## config.mk

```make
export PLATFORM = ihp-sg13g2
export DESIGN_NAME = tt_sweep_capture
export DESIGN_NICKNAME = d
export VERILOG_FILES = /design/src/rtl/tt_pkg.sv /design/src/rtl/tt_lat_pipe.sv /design/src/rtl/tt_sweep_capture.sv
export SDC_FILE = /design/constraint.sdc
export NUM_CORES = 1
export LEC_CHECK = 0
export ABC_AREA = 1
export BUFFER_PORTS_ARGS = -buffer_cell sg13g2_buf_2
export CORE_ASPECT_RATIO = 1.1
export CORE_UTILIZATION = 45
export DETAILED_ROUTE_END_ITERATION = 6
export PLACE_DENSITY_LB_ADDON = 0.08
export SLEW_MARGIN = 40
export SYNTH_ARGS = -nofsm -noshare
export SYNTH_HDL_FRONTEND = slang
export SYNTH_SLANG_ARGS = --single-unit
```

## constraint.sdc

```tcl
create_clock -name clk -period 1.44 [get_ports clk]
set_clock_uncertainty 0.15 [all_clocks]
set_input_delay 0.288 -clock clk [delete_from_list [all_inputs] [get_ports clk]]
set_output_delay 0.288 -clock clk [all_outputs]
set_load 0.1 [all_outputs]
```

## src/rtl/tt_pkg.sv

```systemverilog
// Shared sizing defaults and FSM state encoding for the truth-table sweep block.
package tt_pkg;
    localparam int N_IN_DEF = 7;
    localparam int TT_W_DEF = 1 << N_IN_DEF;

    typedef enum logic [1:0] {
        IDLE  = 2'd0,
        SWEEP = 2'd1,
        DRAIN = 2'd2,
        DONE  = 2'd3
    } state_t;
endpackage

```

## src/rtl/tt_lat_pipe.sv

```systemverilog
// LAT-deep {valid, idx} delay line that tags each applied pattern until its FUT bit is due.
// LAT=0 degenerates to a wire; only the valid bits are reset.
module tt_lat_pipe #(
    parameter int LAT = 0,
    parameter int W   = 7
) (
    input  logic         clk,
    input  logic         rst_n,
    input  logic         vld_i,
    input  logic [W-1:0] idx_i,
    output logic         vld_o,
    output logic [W-1:0] idx_o
);
    if (LAT == 0) begin : g_pass
        logic unused_clk_rst;
        assign unused_clk_rst = clk ^ rst_n;
        assign vld_o = vld_i;
        assign idx_o = idx_i;
    end else begin : g_pipe
        logic [LAT-1:0] vld_q;
        logic [W-1:0]   idx_q [LAT];

        always_ff @(posedge clk or negedge rst_n) begin
            if (!rst_n) begin
                vld_q <= '0;
            end else begin
                vld_q[0] <= vld_i;
                for (int j = 1; j < LAT; j++) vld_q[j] <= vld_q[j-1];
            end
        end

        // Index rides alongside valid; its content is irrelevant while valid is low.
        always_ff @(posedge clk) begin
            idx_q[0] <= idx_i;
            for (int j = 1; j < LAT; j++) idx_q[j] <= idx_q[j-1];
        end

        assign vld_o = vld_q[LAT-1];
        assign idx_o = idx_q[LAT-1];
    end
endmodule

```

## src/rtl/tt_sweep_capture.sv

```systemverilog
// Drives all 2^N_IN patterns into the FUT and captures tt/onset; done pulses TT_W+LAT+1 cycles after start.
// No backpressure: start is ignored unless IDLE. Optional TT_CHECK_EN adds exp_tt compare and mismatch flag.
module tt_sweep_capture
    import tt_pkg::*;
#(
    parameter int N_IN = N_IN_DEF,
    parameter int LAT  = 0
) (
    input  logic                   clk,
    input  logic                   rst_n,
    input  logic                   start,
    output logic                   busy,
    output logic                   done,
    output logic [N_IN-1:0]        x,
    input  logic                   f_in,
    output logic [(1<<N_IN)-1:0]   tt,
    output logic [N_IN:0]          onset
`ifdef TT_CHECK_EN
    ,
    input  logic [(1<<N_IN)-1:0]   exp_tt,
    output logic                   mismatch
`endif
);
    localparam int TT_W = 1 << N_IN;

    state_t            state_q, state_d;
    logic [N_IN-1:0]   pc_q, pc_d;
    logic [TT_W-1:0]   tt_q;
    logic [N_IN:0]     onset_q;
    logic              done_q;
    logic              start_acc;
    logic              cap_vld;
    logic [N_IN-1:0]   cap_idx;

    tt_lat_pipe #(.LAT(LAT), .W(N_IN)) u_pipe (
        .clk   (clk),
        .rst_n (rst_n),
        .vld_i (state_q == SWEEP),
        .idx_i (pc_q),
        .vld_o (cap_vld),
        .idx_o (cap_idx)
    );

    always_comb begin
        state_d   = state_q;
        pc_d      = pc_q;
        start_acc = 1'b0;
        case (state_q)
            IDLE: begin
                if (start) begin
                    start_acc = 1'b1;
                    pc_d      = '0;
                    state_d   = SWEEP;
                end
            end
            SWEEP: begin
                // pc saturates on the last pattern so DRAIN keeps driving TT_W-1.
                if (pc_q == '1) state_d = (LAT > 0) ? DRAIN : DONE;
                else            pc_d    = pc_q + 1'b1;
            end
            DRAIN: begin
                if (cap_vld && cap_idx == '1) state_d = DONE;
            end
            DONE:    state_d = IDLE;
            default: state_d = IDLE;
        endcase
    end

    always_ff @(posedge clk or negedge rst_n) begin
        if (!rst_n) begin
            state_q <= IDLE;
            pc_q    <= '0;
            tt_q    <= '0;
            onset_q <= '0;
            done_q  <= 1'b0;
        end else begin
            state_q <= state_d;
            pc_q    <= pc_d;
            done_q  <= (state_q == DONE);
            if (start_acc) begin
                tt_q    <= '0;
                onset_q <= '0;
            end else if (cap_vld) begin
                tt_q[cap_idx] <= f_in;
                onset_q       <= onset_q + (N_IN+1)'(f_in);
            end
        end
    end

`ifdef TT_CHECK_EN
    logic [TT_W-1:0] exp_q;
    logic            mismatch_q;

    always_ff @(posedge clk or negedge rst_n) begin
        if (!rst_n) begin
            exp_q      <= '0;
            mismatch_q <= 1'b0;
        end else if (start_acc) begin
            exp_q      <= exp_tt;
            mismatch_q <= 1'b0;
        end else if (state_q == DONE) begin
            mismatch_q <= (tt_q != exp_q);
        end
    end

    assign mismatch = mismatch_q;
`endif

    assign busy  = (state_q == SWEEP) || (state_q == DRAIN);
    assign x     = busy ? pc_q : '0;
    assign done  = done_q;
    assign tt    = tt_q;
    assign onset = onset_q;
endmodule

```

== Word-level counts from Yosys, hierarchy flattened ==
Cells that the tools add are included.
Operators by class
  add/subtract/negate cells: 2
  $lt $le $gt $ge: 2
  equality and inequality tests: 8
  muxes and demuxes: 17
  reduce and logical (&&, ||, !) cells: 8
Operators with widths (count)
  two-way mux 128 bit: 2
  bitwise mux 128 bit: 1
  two-way mux 7 bit: 3
  two-way mux 8 bit: 2
  case mux 7 bit (2 select lines): 1
  adder 8 x 1 -> 8 bit: 1
  < comparator 7 x 8 -> 1 bit (second input constant): 1
  case mux 2 bit (4 select lines): 1
  adder 7 x 1 -> 7 bit (second input constant): 1
  demux 1 bit (select 7 bit): 1
  equality test 7 bit (second input constant): 1
  >= comparator 7 x 1 -> 1 bit (second input constant): 1
  two-way mux 2 bit: 3
  != test 2 bit (second input constant): 3
  AND reduction 3 bit: 2
  equality test 2 bit (second input constant): 2
  nonzero test 2 bit: 2
  two-way mux 1 bit: 3
  equality test 2 x 1 -> 1 bit (second input constant): 1
  logical AND 1 bit: 2
  zero test 2 bit: 1
  != test 2 x 1 -> 1 bit (second input constant): 1
  logical OR 1 bit: 1
Word-level totals
  flip-flop bits (word level): 146
  bits of input ports: 4
  output and inout bits: 145
  logic and storage cells: 42

== Logic depth before layout (Yosys ltp) ==
Gate-level depths: netlist of the first run.
  word-level depth: 7
  depth in mapped cells: 10

== Hierarchy ==
From an unflattened synthesis of the first run, not the netlist that was laid out.
Second synthesis, totals
  cell total of the unflattened synthesis: 748
  area total of the unflattened synthesis: 12120.2 um^2
Modules (own cells, without submodules)
  tt_sweep_capture: instances 1, cells an instance 740, area an instance 12062.1 um^2, sequential area each 7152.4 um^2
  tt_lat_pipe: instances 1, cells an instance 8, area an instance 58.1 um^2, sequential area each 0.0 um^2

== Worst setup path before layout of the first run ==
No wires, ideal clock.
  kind: reg-to-output
  start point: register state_q[0]
  end point: output x[0]
  arrival time: 1189 ps
  required time: 1002 ps
  setup slack: -187 ps
  stages on the path, launching flop included: 7
  path buffers: 2
  cells stage by stage: dfrbpq_1 -> buf_8 -> inv_4 -> nor2_2 -> buf_2 -> nor2_2 -> nor2_1
Between the ends
  word-level cells in the longest chain between the ends: 3
  elaborated cells between the ends (all ways): 4
  those cells by class: eq/ne (2); mux (1); reduce/logical (1)
RTL lines
  start: declaration: line tt_sweep_capture.sv:26  | state_t state_q, state_d;
  start signal: assignment: line tt_sweep_capture.sv:77  | state_q <= state_d;
  equality test 2 x 1 -> 1 bit or equality test 2 bit (tied branches): line tt_sweep_capture.sv:109  | assign busy = (state_q == SWEEP) || (state_q == DRAIN);
  logical OR 1 bit *: line tt_sweep_capture.sv:109
  two-way mux 7 bit *: line tt_sweep_capture.sv:110  | assign x = busy ? pc_q : '0;
  end: declaration: line tt_sweep_capture.sv:14  | output logic [N_IN-1:0] x,
Every way passes the cells marked *; elsewhere a longest branch is shown, timed or not.

== Worst setup path after layout of the first run ==
  start point: register state_q[0]
  end point: output x[1]
The elaborated chain is that of the path after synthesis.

==> flow_summary.json, run 1 <==
{
  "finalWeightedCongestion": 0.510,
  "core_mm2": 0.0316,
  "status": "complete, but fails checks",
  "cap_violations": 0,
  "critPathLaunchType": "register",
  "clock_path_buffers": 3,
  "synth_warnings": 1,
  "drt-metal2-wl_um": 18000,
  "num_io_pins": 149,
  "cpPeakStageDelay_ps": 210,
  "stdcell_count": 1295,
  "synth_area_leaders": "dfrbpq_1, nand2_1, o21ai_1",
  "mostFrequentLayoutCell": "nand2_1",
  "hpwl_um": 27000,
  "ir_worst_vdd_mv": 31.4,
  "tns_ps": -273,
  "nNetsFinal": 1287,
  "combPwrFrac_pct": 43.2,
  "antenna_found_initial": 0,
  "drv_fanout": 1,
  "syn_area_mm2": 0.0144,
  "path_cells": "inv_4 -> nor2_2 -> nor2_2 -> buf_8 -> nor2_2 -> buf_16",
  "rsz0062_at_grt": "true",
  "grt_pass1_vias": 7837,
  "vias_per_cell": 5.89,
  "placed_cells": 1218,
  "seqPwrFrac_pct": 35.8,
  "grt_pass1_wl_um": 54100,
  "drtPass1Iterations": 5,
  "drc_errors": 0,
  "violations": "fanout limit, setup timing",
  "worst_slew_pin_slew_ps": 230,
  "power.density_mw_per_mm2": 1240,
  "cts_tree": "done",
  "ant_nets": 0,
  "cts_htree_levels": 5,
  "layout-drive-gt1-share_pct": 26.1,
  "wire_per_inst_um": 27.2,
  "fmax_ghz": 0.677,
  "die_h_um": 223,
  "slew_headroom_pct": 90.8,
  "synth_cells": 963,
  "overflow": 0,
  "finalCritPeriodShare_pct": 103,
  "syn_to_final_growth_pct": 27.9,
  "die-area_mm2": 0.0459,
  "path_class": "reg2out",
  "synth_nets": 967,
  "postSynthAreaPerCell_um2": 15.0,
  "switching_share_pct": 42.4,
  "fillers": 1801,
  "crit_path_max_fanout": 8,
  "finalSetupViolCount": 8,
  "rows": 49,
  "synth_largest_area_cell": "dfrbpq_1",
  "track_usage_pct": 10.3,
  "end_kind": "output pin",
  "chipWidth_um": 206,
  "p_int_mw": 13.2,
  "layout_setup_ws_ps": -37.3,
  "clock-sinks": 146,
  "crit_top_cell": "nor2_2",
  "nWellTaps": 0,
  "critPathArrivalTime_ps": 1040,
  "p_leak_nw": 937,
  "min_path_type": "in2async",
  "wl_metal4_um": 933,
  "diodes": 0,
  "final_cell_mix": "nand2_1, buf_2, dfrbpq_1",
  "slew_viol_final": 0,
  "grt_max_degree": 17,
  "wl_metal3_um": 16200,
  "path_clk_slew_ps": 30,
  "vias": 7624,
  "synth-seq-area-share_pct": 49.5,
  "wl_um": 35200,
  "initial_utilization_pct": 45.8,
  "cp.required_ps": 1000,
  "hold_viol_final": 0,
  "clk_latency_ps": 370,
  "ys_types": 22,
  "crit_path_top_delay_cell": "dfrbpq_2",
  "switchingPower_mw": 9.73,
  "drtIter0Drc": 480,
  "power_frac_clock_pct": 21.0,
  "min_period_ps": 1480,
  "synth_top_cell_area_share_pct": 49.5,
  "clock-root-buffer": "buf_8",
  "io_buffers": 148,
  "cts-buffers-inserted": 49,
  "synth_seq_cells": 146
}
per-stage QoR:
stage	utilization, %	setup WS [ps]	hold slack, ps	power (mW)	instance area [um2]
2_1_floorplan	-	-187	148	15.6	14400
3_3_place_gp	52.9	87.8	126	18.1	16700
3_5_place_dp	52.9	31.0	128	18.1	16700
4_1_cts	58.3	-64.4	52.5	23.0	18400
5_1_grt	58.6	-115	55.0	23.9	18500
6_report	58.6	-37.3	58.1	22.9	18500
final cells by class:
| type | count | area, um2 | share of cell area, % |
|---|---|---|---|
| sequential | 146 | 7160 | 38.7 |
| multi-input combinational | 680 | 5790 | 31.3 |
| timing repair buffer | 356 | 3600 | 19.5 |
| clock buffer | 49 | 1500 | 8.14 |
| inverter | 50 | 350 | 1.89 |
| clock inverter | 14 | 76.2 | 0.412 |
per-layer routing:
layer / track usage (%) / part of all wire [%] / up-vias
Metal5: 0 / 0.054 / -
Metal4: 0 / 2.7 / 2
Metal3: 16.9 / 46 / 131
Metal2: 25.4 / 51 / 3528
Metal1: - / - / 3963
synthesized netlist by cell type:
library cell and n:
nand3_1 125, buf_2 33, o21ai_1 134, nor3_1 10
xnor2_1 2, nand2_1 244, nor3_2 2, nor2_2 21
a21oi_1 92, inv_1 35, inv_2 8, dfrbpq_1 146
inv_4 5, nor2b_2 1, inv_8 2, buf_8 26
a21o_1 2, nor2_1 34, nand2_2 11, buf_4 11
nor2b_1 2, buf_1 17
path summary, 6_finish.rpt:
check	endpoint	cells after the start	slack [ps]	startpoint
setup / recovery	x[1]	6	-40	state_q[0]
hold / removal	tt[71]	1	60	rst_n
setup reg to reg	tt[105]	10	30	state_q[0]
hold reg to reg	tt[69]	2	130	tt[69]
max in group asynchronous	tt[50]	3	680	rst_n
min in group clk	tt[127]	6	130	start
timing repair:
action                                 4_1_cts  5_1_grt
gates cloned                                 0        0
hold buffers                                 1        0
setup endpoints to repair                    8       87
setup buffers                                7        6
endpoints found under the hold margin        1        0
gates resized for setup                     14       16
pin swaps                                    4        5
worst max-delay path: cells and delay by family (launching register included):
| family | cells | cell delay [ps] |
|---|---|---|
| and+or+nand+nor | 3 | 230 |
| DFF | 1 | 210 |
| buffers and inverters | 3 | 230 |
registers in the layout, summed over array words and instances, names as in the netlist:
name	flops
state_q	2
done	1
tt	128
onset	8
pc_q	7
kinds of logic (layout without fill, tap and decap cells):
family	Yosys count	in the layout	share of synthesized area (%)
simple gates	450	450	25.3
compound gates	228	228	14.4
flops	146	146	49.5
buf+inv	137	469	10.6
xor+xnor	2	2	0.201
power groups by stage:
stage | logic, mW | clock network [mW] | registers, mW
2_1_floorplan | 3.10 | 0 | 12.5
3_3_place_gp | 9.80 | 0 | 8.27
3_5_place_dp | 9.83 | 0 | 8.27
4_1_cts | 9.91 | 4.85 | 8.24
5_1_grt | 10.5 | 5.05 | 8.36
6_report | 9.91 | 4.82 | 8.22
No activity file was read; power rests on OpenSTA's default activity.
==> run 2, diff against run 1 <==
--- a/config.mk
+++ b/config.mk
@@ -11,6 +11,7 @@
 export CORE_UTILIZATION = 45
 export DETAILED_ROUTE_END_ITERATION = 6
 export PLACE_DENSITY_LB_ADDON = 0.08
+export SETUP_SLACK_MARGIN = 0.2
 export SLEW_MARGIN = 40
 export SYNTH_ARGS = -nofsm -noshare
 export SYNTH_HDL_FRONTEND = slang
==> run 2 against run 1 <==
  * The run still ends with fanout limit, setup timing unresolved
  * Flip-flop and latch count stayed put
  * Routed wire length rose by 6.6%
  * Highest routed layer unchanged
  * Count of clock-buffer cells in the layout did not move
  * Combinational power is 18% higher
  * Largest power group unchanged
==> flow_summary.json, run 2 (synthesis results as in run 1) <==
{
  "mostFrequentLayoutCell": "nand2_1",
  "p_leak_nw": 852,
  "min_path_type": "in2reg",
  "io_buffers": 148,
  "crit_path_max_fanout": 6,
  "grt_max_degree": 17,
  "worst_slew_pin_slew_ps": 224,
  "rows": 49,
  "nWellTaps": 0,
  "antenna_found_initial": 0,
  "seq_area_mm2": 0.00717,
  "finalWeightedCongestion": 0.509,
  "track_usage_pct": 10.7,
  "cts-buffers-inserted": 49,
  "grt_pass1_wl_um": 55700,
  "cap_violations": 0,
  "final_util_pct": 68.5,
  "clock-sinks": 146,
  "chipWidth_um": 206,
  "power.density_mw_per_mm2": 1160,
  "drt-metal2-wl_um": 19600,
  "num_io_pins": 149,
  "fmax_ghz": 0.632,
  "finalSetupViolCount": 133,
  "vias_per_cell": 5.93,
  "finalCritPeriodShare_pct": 110,
  "wire_per_inst_um": 28.0,
  "whs_ps": 125,
  "status": "complete, but fails checks",
  "end_kind": "register",
  "cts_tree": "done",
  "dp_worst_setup_slack_ps": -170,
  "drtPass1Iterations": 4,
  "clock_path_buffers": 3,
  "cts_htree_levels": 5,
  "wl_metal4_um": 954,
  "drv_fanout": 1,
  "layout-drive-gt1-share_pct": 32.1,
  "fillers": 1497,
  "wl_metal3_um": 17000,
  "drtIter0Drc": 434,
  "overflow": 0,
  "ir_worst_vdd_mv": 30.8,
  "tns_ps": -11300,
  "core_mm2": 0.0316,
  "nNetsFinal": 1333,
  "diodes": 0,
  "path_class": "reg2reg",
  "path_clk_slew_ps": 30,
  "slew_viol_final": 0,
  "cp.required_ps": 1530,
  "drc_errors": 0,
  "hpwl_um": 26800,
  "multiInputGateArea_mm2": 0.00595,
  "vias": 7956,
  "final_cell_mix": "nand2_1, dfrbpq_1, o21ai_1",
  "min_period_ps": 1580,
  "clk_latency_ps": 380,
  "wl_um": 37500,
  "grt_pass1_vias": 8025,
  "slew_headroom_pct": 91.0,
  "hold_viol_final": 0,
  "syn_to_final_growth_pct": 49.6,
  "violations": "fanout limit, setup timing",
  "layout_setup_ws_ps": -143,
  "die_h_um": 223,
  "clock-root-buffer": "buf_8",
  "initial_utilization_pct": 45.8,
  "largest_reg_flops": 128,
  "die-area_mm2": 0.0459,
  "critPathArrivalTime_ps": 1670,
  "critPathLaunchType": "register",
  "ant_nets": 0,
  "rsz0062_at_grt": "true"
}
## run 2: critical path, stage by stage (launching register included)
cell      delay [ps]
dfrbpq_2         230
inv_8             40
nor2_2            50
buf_1             70
buf_1             60
buf_1             70
buf_1             70
buf_2             90
inv_4             40
nor2b_2          100
buf_8            130
buf_8             80
buf_8             60
buf_8             60
nand3_1           90
o21ai_1           60
## run 2: per-stage QoR
| step | cells | power (mW) | area [um2] |
|---|---|---|---|
| 2_1_floorplan | 963 | 15.6 | 14500 |
| 3_3_place_gp | 1216 | 18.1 | 16700 |
| 3_5_place_dp | 1217 | 18.1 | 16700 |
| 4_1_cts | 1322 | 24.1 | 20500 |
| 5_1_grt | 1341 | 25.9 | 21600 |
| 6_report | 1341 | 25.0 | 21600 |
## run 2: final cells by class
class                      instances  area share (%)
sequential                       146            33.2
timing repair buffer             402            30.3
multi-input combinational        680            27.5
clock buffer                      49            6.96
inverter                          50            1.67
clock inverter                    14           0.353
## run 2: path summary, 6_finish.rpt
| kind | start | end | slack (ps) | cells past startpoint |
|---|---|---|---|---|
| worst min-delay path | f_in | onset[2] | 120 | 5 |
| worst min register to register | tt[70] | tt[70] | 140 | 2 |
| worst max register to register | state_q[0] | tt[8] | -140 | 15 |
| worst max-delay path | state_q[0] | tt[8] | -140 | 15 |
| max in group asynchronous | rst_n | tt[113] | 690 | 3 |
| min in group asynchronous | rst_n | tt[27] | 130 | 2 |
## run 2: layer usage
layer	GRT usage (%)	part of all wire [%]
Metal5	0	0.0053
Metal4	0.216	2.5
Metal3	17.5	45
Metal2	25.9	52
## run 2: repair_timing
| action | CTS | global route |
|---|---|---|
| gates resized for setup | 243 | 126 |
| endpoints found under the setup margin | 242 | 229 |
| pin swaps | 17 | 43 |
| setup buffers | 41 | 19 |
| hold buffers | 1 | 0 |
| hold endpoints to repair | 1 | 0 |
## run 2: where the power goes
group          internal [mW]  switching (mW)
combinational           3.93            7.80
clock                   3.32            1.51
sequential              7.56           0.833
==> run 3, diff against run 2 <==
--- a/config.mk
+++ b/config.mk
@@ -11,6 +11,7 @@
 export CORE_UTILIZATION = 45
 export DETAILED_ROUTE_END_ITERATION = 6
 export PLACE_DENSITY_LB_ADDON = 0.08
+export REMOVE_ABC_BUFFERS = 1
 export SETUP_SLACK_MARGIN = 0.2
 export SLEW_MARGIN = 40
 export SYNTH_ARGS = -nofsm -noshare
==> run 3 against run 2 <==
  * Critical endpoint is now state_q[1]
  * Via count decreased by 0.82%
  * Non-clock buffer count decreased by 13
  * Core utilization increased by 0.29 points
  * Sequential share of layout area about the same
  * Fmax decreased by 7.7%
  * Cell area increased by 0.42%
  * Register-to-register slack got worse by 130 ps
  * Critical path type unchanged
  * The run still ends with fanout limit, setup timing unresolved
  * First-iteration DRC count decreased by 2.5%
  * Sequential power about the same
  * Final cell count decreased by 0.97%
==> flow_summary.json, run 3 (synthesis results as in run 1) <==
{
  "wl_um": 36700,
  "stdcell_count": 1328,
  "placed_cells": 1205,
  "timing.rr.start": "state_q[1]",
  "drc_errors": 0,
  "vias_per_cell": 5.94,
  "antenna_found_initial": 0,
  "hold_viol_final": 0,
  "slew_headroom_pct": 90.9,
  "worstSetupStartpoint": "state_q[1]",
  "cts_htree_levels": 5,
  "seqPwrFrac_pct": 33.7,
  "final_cell_mix": "nand2_1, buf_8, o21ai_1",
  "cts_tree": "done",
  "switching_share_pct": 40.3,
  "cp_num_buf_inv": 16,
  "chipWidth_um": 206,
  "crit_family": "buffers and inverters",
  "min_path_type": "in2reg",
  "syn_to_final_growth_pct": 50.2,
  "crit_path_max_fanout": 3,
  "die_h_um": 223,
  "die-area_mm2": 0.0459,
  "crit_path_top_delay_cell": "dfrbpq_2",
  "p_int_mw": 14.9,
  "finalSetupViolCount": 9,
  "path_clk_slew_ps": 30,
  "path_class": "reg2reg",
  "track_usage_pct": 10.5,
  "grt_pass1_wl_um": 55500,
  "power_frac_clock_pct": 19.2,
  "largest_reg_flops": 128,
  "holdCritStartpoint": "f_in",
  "layout-drive-gt1-share_pct": 36.1,
  "power.density_mw_per_mm2": 1150,
  "cap_violations": 0,
  "worst_slew_pin_slew_ps": 228,
  "clock-sinks": 146,
  "cts-buffers-inserted": 49,
  "p_leak_nw": 854,
  "ir_worst_vdd_mv": 56.7,
  "initial_utilization_pct": 45.8,
  "hpwl_um": 26400,
  "clock-root-buffer": "buf_8",
  "rsz0062_at_grt": "true",
  "finalWeightedCongestion": 0.511,
  "grt_max_degree": 17,
  "fmax_ghz": 0.583,
  "path_cells": "inv_2 -> nor2_2 -> buf_2 -> buf_2 -> buf_1 -> buf_1 -> buf_1 -> buf_1 -> buf_1 -> buf_1 -> buf_1 -> buf_2 -> buf_2 -> buf_2 -> buf_1 -> buf_1 -> buf_1 -> a21o_1",
  "mostFrequentLayoutCell": "nand2_1",
  "critPathArrivalTime_ps": 1820,
  "diodes": 0,
  "nWellTaps": 0,
  "drtIter0Drc": 423,
  "critPathLaunchType": "register",
  "wire_per_inst_um": 27.6,
  "drtPass1Iterations": 5,
  "min_period_ps": 1710,
  "combPwrFrac_pct": 47.0,
  "slew_viol_final": 0,
  "crit_top_cell": "buf_1",
  "layout_setup_ws_ps": -275,
  "core_mm2": 0.0316,
  "grt_pass1_vias": 8047,
  "vias": 7891,
  "clk_latency_ps": 380,
  "whs_ps": 60.9,
  "finalCritPeriodShare_pct": 119,
  "status": "complete, but fails checks",
  "cpPeakStageDelay_ps": 200,
  "end_kind": "register",
  "rows": 49,
  "switchingPower_mw": 10.1,
  "overflow": 0,
  "io_buffers": 148,
  "num_io_pins": 149,
  "ant_nets": 0,
  "drv_fanout": 1,
  "nNetsFinal": 1320,
  "cp.required_ps": 1540,
  "violations": "fanout limit, setup timing",
  "clock_path_buffers": 3
}
==> run 3: changes by cell type in the layout (fill, tap and decap cells not counted), moves of 12 or more <==
cell	before	now
dfrbpq_1	135	123
buf_2	56	69
buf_1	128	90
dfrbpq_2	11	23
buf_8	121	144
==> run 3: worst reg2reg max path: stages (launching register included) <==
cell and delay [ps]:
dfrbpq_2 200, inv_2 40, nor2_2 70, buf_2 90, buf_2 70, buf_1 60, buf_1 70, buf_1 60
buf_1 60, buf_1 60, buf_1 60, buf_1 80, buf_2 80, buf_2 70, buf_2 60, buf_1 60
buf_1 70, buf_1 70, a21o_1 90
==> run 3: layer usage <==
metal   wire length [um]  vias up  global-route usage (%)
Metal5                 4        -                       0
Metal4              1150        2                   0.343
Metal3             16400      182                    17.0
Metal2             19100     3687                    25.8
Metal1                 -     4020                       -
==> run 3: path summary, 6_finish.rpt <==
check | depth (start not counted) | slack [ps] | end
min in group asynchronous | 1 | 70 | tt[63]
max in group asynchronous | 3 | 680 | tt[106]
hold reg to reg | 2 | 130 | tt[33]
setup / recovery | 18 | -270 | state_q[1]
setup reg to reg | 18 | -270 | state_q[1]
hold / removal | 4 | 60 | onset[0]
==> run 3: power groups by stage <==
stage	Sequential, mW	Combinational, mW	Clock, mW
3_3_place_gp	8.27	9.81	0
2_1_floorplan	12.6	2.34	0
4_1_cts	8.30	10.9	4.83
3_5_place_dp	8.25	9.85	0
6_report	8.42	11.8	4.81
5_1_grt	8.56	12.3	5.05
==> run 3: timing repair <==
| item | CTS | global route |
|---|---|---|
| resized for setup | 271 | 164 |
| endpoints found under the hold margin | 1 | 0 |
| setup buffers | 47 | 12 |
| gates cloned | 0 | 0 |
| setup endpoints to repair | 224 | 250 |
| pin swaps | 33 | 16 |
| hold buffers | 1 | 0 |
==> run 3: final cells by class <==
| class | instances | area (um2) |
|---|---|---|
| Fill cell | 1480 | 9860 |
| Inverter | 50 | 372 |
| Multi-Input combinational cell | 680 | 6000 |
| Timing Repair Buffer | 389 | 6550 |
| Sequential cell | 146 | 7190 |
| Clock inverter | 14 | 76.2 |
| Clock buffer | 49 | 1500 |
==> run 3: through the flow <==
step	power (mW)	worst slack, ps	instance area, um2	TNS, ps	util, %
6_report	25.0	-275	21700	-1510	68.7
5_1_grt	25.9	-353	21700	-5750	68.7
4_1_cts	24.1	-92.1	20500	-558	65.1
3_5_place_dp	18.1	31.2	16800	0	53.2
3_3_place_gp	18.1	34.2	16800	0	53.2
2_1_floorplan	15.0	-2760	13300	-314710	-
